===== config.mk =====
export PLATFORM = asap7
export DESIGN_NAME = imm_gen_unit
export DESIGN_NICKNAME = d
export VERILOG_FILES = /design/src/rtl/imm_gen_pkg.sv /design/src/rtl/imm_fmt_decode.sv /design/src/rtl/imm_gen_unit.sv
export SDC_FILE = /design/constraint.sdc
export NUM_CORES = 1
export LEC_CHECK = 0
export BUFFER_PORTS_ARGS = -buffer_cell BUFx4_ASAP7_75t_R
export CORE_UTILIZATION = 50
export CORNER = TC
export CTS_CLUSTER_DIAMETER = 5
export DETAILED_ROUTE_END_ITERATION = 8
export PLACE_DENSITY = 0.86
export REMOVE_ABC_BUFFERS = 1
export SLEW_MARGIN = 5
export SYNTH_ARGS = -nofsm -noshare
export SYNTH_HDL_FRONTEND = slang
export SYNTH_SLANG_ARGS = --single-unit

===== constraint.sdc =====
# times in ps, capacitances in fF
create_clock -name clk -period 335 [get_ports clk]
set_clock_uncertainty 15 [all_clocks]
set_input_delay 33.5 -clock clk [delete_from_list [all_inputs] [get_ports clk]]
set_output_delay 33.5 -clock clk [all_outputs]
set_load 10 [all_outputs]

===== src/rtl/imm_gen_pkg.sv =====
// ============================================================================
// Module      : imm_gen_pkg
// Description : Opcodes, format codes and instruction field positions for the
//               20-bit unicycle core immediate generator.
// Revision    : 1.0 - initial release
// ============================================================================
`default_nettype none

package imm_gen_pkg;

    localparam logic [3:0] OP_RALU   = 4'h0;
    localparam logic [3:0] OP_IALU   = 4'h1;
    localparam logic [3:0] OP_LOAD   = 4'h2;
    localparam logic [3:0] OP_STORE  = 4'h3;
    localparam logic [3:0] OP_BRANCH = 4'h4;
    localparam logic [3:0] OP_LUI    = 4'h5;
    localparam logic [3:0] OP_JAL    = 4'h6;
    localparam logic [3:0] OP_JALR   = 4'h7;

    typedef enum logic [2:0] {
        FMT_R   = 3'd0,
        FMT_I   = 3'd1,
        FMT_S   = 3'd2,
        FMT_B   = 3'd3,
        FMT_U   = 3'd4,
        FMT_J   = 3'd5,
        FMT_ILL = 3'd7
    } fmt_e;

    localparam int OPCODE_LSB = 0;
    localparam int OPCODE_MSB = 3;
    localparam int RD_LSB     = 4;
    localparam int RD_MSB     = 7;
    localparam int RS1_LSB    = 8;
    localparam int RS1_MSB    = 11;
    localparam int RS2_LSB    = 12;
    localparam int RS2_MSB    = 15;
    localparam int IMM_HI_LSB = 16;
    localparam int IMM_HI_MSB = 19;

endpackage

`default_nettype wire


===== src/rtl/imm_fmt_decode.sv =====
// ============================================================================
// Module      : imm_fmt_decode
// Description : Combinational opcode to immediate-format decoder.
// Revision    : 1.0 - initial release
// ============================================================================
`default_nettype none

module imm_fmt_decode
    import imm_gen_pkg::*;
(
    input  logic [3:0] opcode,
    output fmt_e       fmt
);

    always_comb begin
        fmt = FMT_ILL;
        case (opcode)
            OP_RALU:                   fmt = FMT_R;
            OP_IALU, OP_LOAD, OP_JALR: fmt = FMT_I;
            OP_STORE:                  fmt = FMT_S;
            OP_BRANCH:                 fmt = FMT_B;
            OP_LUI:                    fmt = FMT_U;
            OP_JAL:                    fmt = FMT_J;
            default:                   fmt = FMT_ILL;
        endcase
    end

endmodule

`default_nettype wire


===== src/rtl/imm_gen_unit.sv =====
// ============================================================================
// Module      : imm_gen_unit
// Description : Immediate extraction/sign-extension with registered copy of
//               immediate and format. Optional IMM_GEN_ILLEGAL_EN adds a
//               registered illegal-opcode flag (illegal_q).
// Revision    : 1.0 - initial release
// ============================================================================
`default_nettype none

module imm_gen_unit
    import imm_gen_pkg::*;
#(
    parameter int DATA_WIDTH = 20
) (
    input  logic                  clk,
    input  logic                  rst_n,
    input  logic [DATA_WIDTH-1:0] instruction,
    output logic [DATA_WIDTH-1:0] immediate,
    output logic [DATA_WIDTH-1:0] imm_q,
    output logic [2:0]            fmt_q
`ifdef IMM_GEN_ILLEGAL_EN
    ,
    output logic                  illegal_q
`endif
);

    logic [19:0]           w_instr;
    fmt_e                  w_fmt;
    logic [DATA_WIDTH-1:0] w_imm;

    logic signed [7:0]     w_field_i;
    logic signed [7:0]     w_field_s;
    logic signed [8:0]     w_field_b;
    logic signed [19:0]    w_field_u;
    logic signed [12:0]    w_field_j;

    logic [DATA_WIDTH-1:0] r_imm;
    fmt_e                  r_fmt;

    assign w_instr = instruction[19:0];

    // Bits above the 20-bit instruction word carry no information.
    if (DATA_WIDTH > 20) begin : g_upper_unused
        logic w_unused_upper;
        assign w_unused_upper = ^instruction[DATA_WIDTH-1:20];
    end

    imm_fmt_decode u_fmt_decode (
        .opcode (w_instr[OPCODE_MSB:OPCODE_LSB]),
        .fmt    (w_fmt)
    );

    assign w_field_i = w_instr[IMM_HI_MSB:RS2_LSB];
    assign w_field_s = {w_instr[IMM_HI_MSB:IMM_HI_LSB], w_instr[RD_MSB:RD_LSB]};
    assign w_field_b = {w_instr[IMM_HI_MSB:IMM_HI_LSB], w_instr[RD_MSB:RD_LSB], 1'b0};
    assign w_field_u = {w_instr[IMM_HI_MSB:RS1_LSB], 8'h00};
    assign w_field_j = {w_instr[IMM_HI_MSB:RS2_LSB], w_instr[RS1_MSB:RS1_LSB], 1'b0};

    // Size casts of signed fields perform the sign extension to DATA_WIDTH.
    always_comb begin
        w_imm = '0;
        case (w_fmt)
            FMT_I:   w_imm = DATA_WIDTH'(w_field_i);
            FMT_S:   w_imm = DATA_WIDTH'(w_field_s);
            FMT_B:   w_imm = DATA_WIDTH'(w_field_b);
            FMT_U:   w_imm = DATA_WIDTH'(w_field_u);
            FMT_J:   w_imm = DATA_WIDTH'(w_field_j);
            default: w_imm = '0;
        endcase
    end

    assign immediate = w_imm;

    always_ff @(posedge clk or negedge rst_n) begin
        if (!rst_n) begin
            r_imm <= '0;
            r_fmt <= FMT_R;
        end else begin
            r_imm <= w_imm;
            r_fmt <= w_fmt;
        end
    end

    assign imm_q = r_imm;
    assign fmt_q = r_fmt;

`ifdef IMM_GEN_ILLEGAL_EN
    logic r_illegal;

    always_ff @(posedge clk or negedge rst_n) begin
        if (!rst_n) begin
            r_illegal <= 1'b0;
        end else begin
            r_illegal <= (w_fmt == FMT_ILL);
        end
    end

    assign illegal_q = r_illegal;
`endif

endmodule

`default_nettype wire


==> results of run 1 <==
==> critical path: stages <==
cell     delay (ps)
BUFx2            15
BUFx4            28
INVx1            42
AND4x2           67
AO221x2          41
BUFx4            36
==> routing by layer <==
| layer | GRT usage, % | up-vias | wire length [um] |
|---|---|---|---|
| M4 | 2.90 | 41 | 50 |
| M3 | 19.1 | 167 | 211 |
| M6 | 0 | 0 | 0 |
| M5 | 3.54 | 0 | 27 |
| M1 | - | 527 | - |
| M7 | 0 | - | 0 |
| M2 | 16.1 | 715 | 106 |
==> stage by stage <==
step / cell area (um2) / hold WS (ps) / total power, mW
after floorplan: 16.6 / -2.66 / 0.127
after global placement: 24.3 / 29.7 / 0.161
after detailed placement: 24.3 / 30.5 / 0.161
after CTS: 25.3 / 0.0287 / 0.196
after global routing: 25.4 / 0.110 / 0.201
final: 25.4 / 2.17 / 0.197
==> synthesized netlist by cell type <==
cell	number	area share, %
NOR2x2	1	0.90
TIEHIx1	1	0.27
OR2x2	1	0.54
BUFx3	3	1.6
AO222x2	4	4.3
AO32x1	4	2.9
BUFx6f	1	0.90
BUFx2	1	0.45
AO221x2	3	3.0
INVx1	27	7.3
AND2x2	2	1.1
AO221x1	5	4.5
AND5x1	1	0.72
AND3x1	3	1.6
OA211x2	2	1.4
AO21x2	1	0.63
OR3x1	1	0.54
DFFASRHQNx1	23	54
XNOR2x1	1	1.1
OA21x2	2	1.3
AND4x1	1	0.63
NOR2x1	2	1.1
AND4x2	2	1.4
XOR2x2	2	2.0
AO21x1	10	5.4
BUFx4f	1	0.72
==> state kept, by name (all words and copies together) (netlist names) <==
name	flops
fmt_q	3
imm_q	20
==> final timing paths <==
| check | startpoint | endpoint | depth (start not counted) |
|---|---|---|---|
| worst min-delay path | instruction[9] | imm_q[9] | 2 |
| min in group asynchronous | rst_n | fmt_q[2] | 3 |
| max in group asynchronous | rst_n | imm_q[15] | 3 |
| worst max-delay path | instruction[3] | immediate[3] | 6 |
==> power by group <==
| part | total [mW] | switching [mW] | internal (mW) |
|---|---|---|---|
| Sequential | 0.0650 | 0.00160 | 0.0634 |
| Clock | 0.0353 | 0.0231 | 0.0122 |
| Combinational | 0.0963 | 0.0628 | 0.0335 |
| Total | 0.197 | 0.0875 | 0.109 |
==> area by class of cell <==
type / instances / area share [%]
tie: 23 / 3.97
multi-input combinational: 48 / 22.4
tap: 40 / 4.60
timing repair buffer: 75 / 28.9
sequential: 23 / 34.4
inverter: 27 / 4.66
clock buffer: 4 / 1.15
==> cells by family (layout without fill, tap and decap cells) <==
logic type / Yosys count / after routing / synth area share, %
flip-flops: 23 / 23 / 53.8
AND/OR/NAND/NOR: 14 / 14 / 8.54
AO/OA/AOI/OAI: 31 / 31 / 23.4
buffers and inverters: 33 / 106 / 11.0
other: 1 / 23 / 0.270
XOR/XNOR: 3 / 3 / 3.06
==> impl_results.md, run 1 <==
* First-pass GRT wire length at 652 um
* CTS root buf: BUFx2
* CTS Sinks at 23
* Final Hold Viols at 0
* Final Cycle Share at 94.3%
* Die X at 7.69 um
* Max Transition Viols Final at 0
* I/O Buffers at 64
* Number of synthesis warnings at 1
* Worst vdd ir at 0.00491 V
* Pwr/cell area at 7750 nW/um2
* Tot GR Track Use at 8.58%
* Part of the Yosys area used for sequential elements at 53.8%
* Wire length per cell at 1.65 um
* Req. time, crit path at 287 ps
* Largest net degree at the start of global routing at 24
* # fillers at 143
* Multi-input gate area at 5.67 um2
* Setup bufs post-CTS at 0
* Netlist cell types at 26
* Post-CTS sizing at 0
* Clk pin slew, worst setup/hold paths at 38 ps
* Via count at 1450
* Post-route ant nets at 0
* Total grt overflow at 0
* CTS tree: built
* Pre-CTS setup slack at 40.8 ps
* Synth Instances at 105
* Rel. slew slack at 69.3%
* P_leak at 19.8 nW
* Unrepaired setup endpoints after global routing: no
* Worst path arrival time at 267 ps
* Max-Cap Viols at 0
* Setup crit end kind: primary output
* Setup CP Type: primary input to primary output
* Worst slew pin tran at 98.3 ps
* Drt total wl at 396 um
* Max FO, Critical Path at 14
* Starting Density at 53.5%
* Router iterations before antenna repair at 3
* Dpl cells at 225
* Commonest non-fill, non-tap cell in the layout: BUFx4
* Non-filler instance count after layout at 240
* Register bit total from synthesis at 23
* Ant diodes at 0
* Die Span Y at 7.69 um
* # nets final at 223
* Storage cell area at 8.72 um2
* Hold buffers post-CTS at 10
* Status: finished clean
* Num CTS Buffers at 3
* FP Rows at 20
* Vias/cell at 6.04
* Final RePlAce weighted congestion at 0.481
* Mapped cell area at 16.2 um2
* Final cell utilization of the core at 83.7%
* # setup viols final at 0
* Vias in the first global route at 1407
* Share of layout cells above drive strength 1 at 49.5%
* I/O pin total at 65
* Die footprint at 59.2 um2
* H-tree lvl count at 1
* Syn_area_per_cell at 0.154 um2
* Final worst slack at 19.1 ps
* Area grow syn2layout at 56.5%
* Clock Path Buffers at 2
* DR DRC count at 0
* Core footprint at 30.3 um2
* Setup_tns at 0 ps
* CP Launch Type: primary input
* Hold Path Class: primary input to register
* Max Freq at 3170 MHz
* HPWL after DPL at 322 um
* DRT iter0 DRCs at 59
* Minimum clock period at 316 ps
* Most frequent cells in the layout: 64 x BUFx4, 27 x INVx1, 23 x DFFASRHQNx1, 23 x TIEHIx1, 15 x BUFx2
No activity file was read; power rests on OpenSTA's default activity.
==> run 2, diff against run 1 <==
- GPL_TIMING_DRIVEN: default -> 0
==> impl_results.md, run 2 (same netlist as run 1, synthesis figures left out) <==
* Hold buffers post-CTS at 10 (unchanged)
* P_leak at 20.0 nW (was 19.8 nW)
* FP Rows at 20 (unchanged)
* Layer with the highest usage: M3 (unchanged)
* Req. time, crit path at 287 ps (about the same)
* Worst path arrival time at 267 ps (about the same)
* Post-route ant nets at 0 (unchanged)
* CP peak stage delay at 68 ps (was 67 ps)
* Final RePlAce weighted congestion at 0.493 (was 0.481)
* Final Cycle Share at 94.0% (was 94.3%)
* Num CTS Buffers at 3 (unchanged)
* Final worst slack at 20.0 ps (was 19.1 ps)
* Die footprint at 59.2 um2 (unchanged)
* GR Layer Usage M4 at 3.25% (was 2.90%)
* Hold Slack at 3.14 ps (was 2.17 ps)
* Most frequent cells in the layout: 64 x BUFx4, 27 x INVx1, 23 x DFFASRHQNx1, 23 x TIEHIx1, 17 x BUFx2 (was 64 x BUFx4, 27 x INVx1, 23 x DFFASRHQNx1, 23 x TIEHIx1, 15 x BUFx2)
* Clock network power share at 17.8% (was 18.0%)
* Core footprint at 30.3 um2 (unchanged)
* CTS tree: built (unchanged)
* Max Transition Viols Final at 0 (unchanged)
* Post-CTS sizing at 0 (unchanged)
* Clock Path Buffers at 2 (unchanged)
* Flop pwr share at 33.1% (about the same)
* CTS root buf: BUFx2 (unchanged)
* CP max stage cell: AND4x2 (unchanged)
* P_int at 0.109 mW (about the same)
* Via count at 1418 (was 1450)
* Drt total wl at 388 um (was 396 um)
* # setup viols final at 0 (unchanged)
* Area grow syn2layout at 57.4% (was 56.5%)
* Worst vdd ir at 0.00485 V (was 0.00491 V)
* Total chip power at 0.196 mW (was 0.197 mW)
* Setup CP Type: primary input to primary output (unchanged)
* Tot GR Track Use at 8.08% (was 8.58%)
* Sw Pwr at 0.0869 mW (was 0.0875 mW)
* Rel. slew slack at 70.2% (was 69.3%)
* Net Sw Frac at 44.3% (was 44.5%)
* Largest net degree at the start of global routing at 24 (unchanged)
* Starting Density at 53.5% (unchanged)
* H-tree lvl count at 1 (unchanged)
* First-pass GRT wire length at 611 um (was 652 um)
* CP Launch Type: primary input (unchanged)
* Comb pwr share at 49.0% (about the same)
* Number of flip-flops in the largest register at 20 (unchanged)
* CTS Sinks at 23 (unchanged)
* Max-Cap Viols at 0 (unchanged)
* Fin area at 25.5 um2 (was 25.4 um2)
* GR Util M3 at 17.0% (was 19.1%)
* Final cell utilization of the core at 84.1% (was 83.7%)
* Routing usage on M2 at 14.4% (was 16.1%)
* Vias/cell at 5.86 (was 6.04)
* I/O pin total at 65 (unchanged)
* Placed cell area at 24.3 um2 (unchanged)
* Router iterations before antenna repair at 4 (was 3)
* Worst path cell trace: BUFx2, BUFx4, INVx1, AND4x2, AO221x1, BUFx4 (was BUFx2, BUFx4, INVx1, AND4x2, AO221x2, BUFx4)
* Vias in the first global route at 1368 (was 1407)
* Pwr/cell area at 7700 nW/um2 (was 7750 nW/um2)
* Minimum clock period at 315 ps (was 316 ps)
* # nets final at 225 (was 223)
* Setup_tns at 0 ps (unchanged)
* Status: finished clean (unchanged)
* Ant diodes at 0 (unchanged)
* Wire length per cell at 1.60 um (was 1.65 um)
* Non-filler instance count after layout at 242 (was 240)
* HPWL after DPL at 317 um (was 322 um)
* Die X at 7.69 um (unchanged)
* Worst slew pin tran at 95.3 ps (was 98.3 ps)
* Commonest non-fill, non-tap cell in the layout: BUFx4 (unchanged)
* I/O Buffers at 64 (unchanged)
* Share of layout cells above drive strength 1 at 50.0% (was 49.5%)
* Setup bufs post-CTS at 0 (unchanged)
* Clk pin slew, worst setup/hold paths at 38 ps (about the same)
* Pre-CTS setup slack at 40.2 ps (was 40.8 ps)
* DR DRC count at 0 (unchanged)
* Max FO, Critical Path at 14 (unchanged)
* Hold Path Class: primary input to register (unchanged)
* Total grt overflow at 0 (unchanged)
* Setup crit end kind: primary output (unchanged)
* DRT iter0 DRCs at 30 (was 59)
* Die Span Y at 7.69 um (unchanged)
* Unrepaired setup endpoints after global routing: no (unchanged)
* CP most frequent cell: BUFx4 (unchanged)
* Final Hold Viols at 0 (unchanged)
* Crit path buf inv count at 4 (unchanged)
* Max Freq at 3170 MHz (about the same)
* Dpl cells at 225 (unchanged)
* Delay-heaviest family, CP: buffers and inverters (unchanged)
## run 2: final cells by class
| class | instances | area, um2 |
|---|---|---|
| sequential | 23 | 8.72 |
| timing repair buffer | 77 | 7.48 |
| multi-input combinational | 48 | 5.67 |
| fill | 139 | 4.81 |
| inverter | 27 | 1.18 |
| tap | 40 | 1.17 |
| tie | 23 | 1.01 |
| clock buffer | 4 | 0.292 |
## run 2: final timing paths
check	startpoint	end	slack [ps]	depth (start not counted)
max	instruction[3]	immediate[9]	20	6
min	instruction[8]	imm_q[8]	3	2
max in group asynchronous	rst_n	imm_q[4]	264	3
min in group asynchronous	rst_n	fmt_q[2]	14	3
## run 2: power by group through the flow
stage	sequential, mW	combinational, mW	clock, mW
after CTS	0.0651	0.0961	0.0348
final	0.0650	0.0963	0.0350
after global placement	0.0670	0.0934	0
after floorplan	0.0669	0.0605	0
after global routing	0.0652	0.0990	0.0377
after detailed placement	0.0671	0.0941	0
## run 2: layer usage
layer  wire length, um  up-vias  part of all wire, %
M6                   0        0                    0
M7                   0        -                    0
M4                  48       40                   12
M2                 107      719                   28
M3                 195      127                   50
M5                  36        0                  9.3
M1                   -      532                    -
==> run 3, diff against run 2 <==
- CORE_UTILIZATION: 50 -> 51
- GPL_TIMING_DRIVEN: 0 -> default
- SYNTH_HIERARCHICAL: default -> 1
- SYNTH_MINIMUM_KEEP_SIZE: default -> 0
==> impl_results.md, run 3 <==
* Fin area at 27.5 um2 (was 25.5 um2)
* Net Sw Frac at 46.8% (was 44.3%)
* Vias/cell at 5.95 (was 5.86)
* Router iterations before antenna repair at 3 (was 4)
* Setup bufs post-CTS at 0 (unchanged)
* Netlist cell types at 25 (was 26)
* Hold Path Class: primary input to register (unchanged)
* Worst vdd ir at 0.00657 V (was 0.00485 V)
* Share of layout cells above drive strength 1 at 45.5% (was 50.0%)
* Final RePlAce weighted congestion at 0.487 (was 0.493)
* P_int at 0.132 mW (was 0.109 mW)
* Most frequent cells in the layout: 62 x BUFx4, 27 x INVx1, 23 x DFFASRHQNx1, 23 x TIEHIx1, 18 x AO21x1 (was 64 x BUFx4, 27 x INVx1, 23 x DFFASRHQNx1, 23 x TIEHIx1, 17 x BUFx2)
* Area contributors post-synth: DFFASRHQNx1 50%, AO21x1 9.6%, AND3x1 7.6% (was DFFASRHQNx1 54%, INVx1 7.3%, AO21x1 5.4%)
* Max Transition Viols Final at 0 (unchanged)
* DR DRC count at 0 (unchanged)
* CP Launch Type: primary input (unchanged)
* Num CTS Buffers at 3 (unchanged)
* Max-Cap Viols at 0 (unchanged)
* HPWL after DPL at 351 um (was 317 um)
* Via count at 1624 (was 1418)
* Status: finished clean (unchanged)
* # setup viols final at 0 (unchanged)
* Max Freq at 3040 MHz (was 3170 MHz)
* I/O Buffers at 64 (unchanged)
* Most common cell in the netlist: INVx1 (unchanged)
* First-pass GRT wire length at 701 um (was 611 um)
* Final cell utilization of the core at 83.9% (was 84.1%)
* Setup CP Type: primary input to primary output (unchanged)
* Worst path arrival time at 280 ps (was 267 ps)
* Final Hold Viols at 0 (unchanged)
* Total grt overflow at 0 (unchanged)
* Ys flop type: DFFASRHQNx1 (unchanged)
* Max FO, Critical Path at 6 (was 14)
* Drt total wl at 425 um (was 388 um)
* Flop pwr share at 29.5% (was 33.1%)
* H-tree lvl count at 1 (unchanged)
* Largest net degree at the start of global routing at 24 (unchanged)
* Hold Slack at 2.81 ps (was 3.14 ps)
* Mapped cell area at 17.4 um2 (was 16.2 um2)
* # nets final at 254 (was 225)
* Die X at 7.83 um (was 7.69 um)
* Core footprint at 32.8 um2 (was 30.3 um2)
* Clk pin slew, worst setup/hold paths at 35 ps (was 38 ps)
* WHS Endpoint: imm_q[17] (was imm_q[8])
* Post-route ant nets at 0 (unchanged)
* Synth Instances at 128 (was 105)
* DRT iter0 DRCs at 20 (was 30)
* Comb pwr share at 56.4% (was 49.0%)
* I/O pin total at 65 (unchanged)
* Tot GR Track Use at 8.94% (was 8.08%)
* Part of the Yosys area used for sequential elements at 50.3% (was 53.8%)
* Unrepaired setup endpoints after global routing: yes (was no)
* Worst slew pin tran at 97.2 ps (was 95.3 ps)
* Setup crit end kind: primary output (unchanged)
* Register bit total from synthesis at 23 (unchanged)
* Pwr/cell area at 9020 nW/um2 (was 7700 nW/um2)
* Number of synthesis warnings at 33 (was 1)
* Most frequent cells after synthesis: 27 x INVx1, 23 x DFFASRHQNx1, 19 x AO21x1 (was 27 x INVx1, 23 x DFFASRHQNx1, 10 x AO21x1)
* Ant diodes at 0 (unchanged)
* Synth top area share at 50.3% (was 53.8%)
* CTS root buf: BUFx2 (unchanged)
* CTS Sinks at 23 (unchanged)
* Req. time, crit path at 287 ps (about the same)
* Starting Density at 53.0% (was 53.5%)
* Syn_area_per_cell at 0.136 um2 (was 0.154 um2)
* Area grow syn2layout at 58.4% (was 57.4%)
* Worst path cell trace: BUFx4, INVx2, AND3x2, OR3x2, INVx4, AND2x4, AO33x2, OR3x1, BUFx4f (was BUFx2, BUFx4, INVx1, AND4x2, AO221x1, BUFx4)
* CTS tree: built (unchanged)
* P_leak at 21.5 nW (was 20.0 nW)
* Rel. slew slack at 69.6% (was 70.2%)
* Worst hold path stage count at 2 (unchanged)
* Worst hold start: instruction[17] (was instruction[8])
* Placed cell area at 26.2 um2 (was 24.3 um2)
* CP max stage cell: AO33x2 (was AND4x2)
* Die footprint at 61.3 um2 (was 59.2 um2)
* Post-synth ARST share at 100% (unchanged)
* CP peak stage delay at 42 ps (was 68 ps)
* Clock Path Buffers at 2 (unchanged)
* Wire length per cell at 1.56 um (was 1.60 um)
* Vias in the first global route at 1583 (was 1368)
* Total chip power at 0.248 mW (was 0.196 mW)
* Clock network power share at 14.0% (was 17.8%)
* Die Span Y at 7.83 um (was 7.69 um)
* Sw Pwr at 0.116 mW (was 0.0869 mW)
* Commonest non-fill, non-tap cell in the layout: BUFx4 (unchanged)
* Minimum clock period at 329 ps (was 315 ps)
* FP Rows at 21 (was 20)
* Final Cycle Share at 98.2% (was 94.0%)
* Number of flip-flops in the largest register at 20 (unchanged)
* Cell type with the largest total area after synthesis: DFFASRHQNx1 (unchanged)
[run 3: cell types whose count changed after synthesis, moves of 3 or more]
cell     delta
AO221x1     -5
AO221x2     -3
AND2x2     +10
AO222x2     -4
OR4x1       +4
AND3x1     +12
AO21x1      +9
[run 3: routing by layer]
metal	GRT usage (%)	up-vias	wire, um
M2	16.8	833	125
M4	3.13	37	52
M6	0	0	0
M3	20.3	143	220
M1	-	611	-
M5	3.24	0	26
M7	0	-	0
[run 3: what timing repair did]
item / CTS / global route
resized for setup: 1 / 4
hold buffers: 9 / 0
setup endpoints to repair: 10 / 3
cloned: 2 / 0
endpoints found under the hold margin: 30 / 0
pin swaps: 2 / 1
[run 3: cells by family after synthesis]
| group | Yosys count | share of synthesized area, % |
|---|---|---|
| compound gates | 30 | 17.5 |
| xor+xnor | 2 | 1.93 |
| buf+inv | 33 | 9.58 |
| flops | 23 | 50.3 |
| other cells | 1 | 0.252 |
| simple gates | 39 | 20.5 |
[run 3: cell type report]
| cell class | count | area, um2 |
|---|---|---|
| clock buffers | 4 | 0.292 |
| fillers | 158 | 5.28 |
| inverters | 30 | 1.39 |
| multi-input cells | 73 | 7.14 |
| flip-flops and latches | 23 | 8.72 |
| well taps | 42 | 1.22 |
| tie cells | 23 | 1.01 |
| repair buffers | 78 | 7.71 |
[run 3: metrics by stage]
step           std cells  TNS, ps  setup slack [ps]
4_1_cts              273        0              4.17
5_1_grt              273    -1.26            -0.984
2_1_floorplan        147        0              14.8
3_5_place_dp         258    -13.2             -3.32
6_report             273        0              6.16
3_3_place_gp         258   -0.104            -0.104
[run 3: worst max path at each step]
stage | start | endpoint | cells after the start
2_1_floorplan | instruction[0] | immediate[2] | 6
6_report | instruction[2] | immediate[2] | 9
3_3_place_gp | instruction[0] | immediate[10] | 8
5_1_grt | instruction[2] | immediate[4] | 9
3_5_place_dp | instruction[2] | immediate[11] | 8
4_1_cts | instruction[2] | immediate[2] | 9
[run 3: worst max-delay path: cells and delay by family]
| family | cells | cell delay [ps] |
|---|---|---|
| and+or+nand+nor | 4 | 126 |
| buffers and inverters | 4 | 76 |
| AOI/OAI and AO/OA | 1 | 42 |
[run 3: power by group through the flow]
stage / Combinational [mW] / Sequential, mW / Clock, mW
after floorplan: 0.0922 / 0.0750 / 0
after global placement: 0.136 / 0.0751 / 0
after detailed placement: 0.137 / 0.0754 / 0
after CTS: 0.139 / 0.0732 / 0.0353
after global routing: 0.143 / 0.0735 / 0.0368
final: 0.140 / 0.0732 / 0.0348
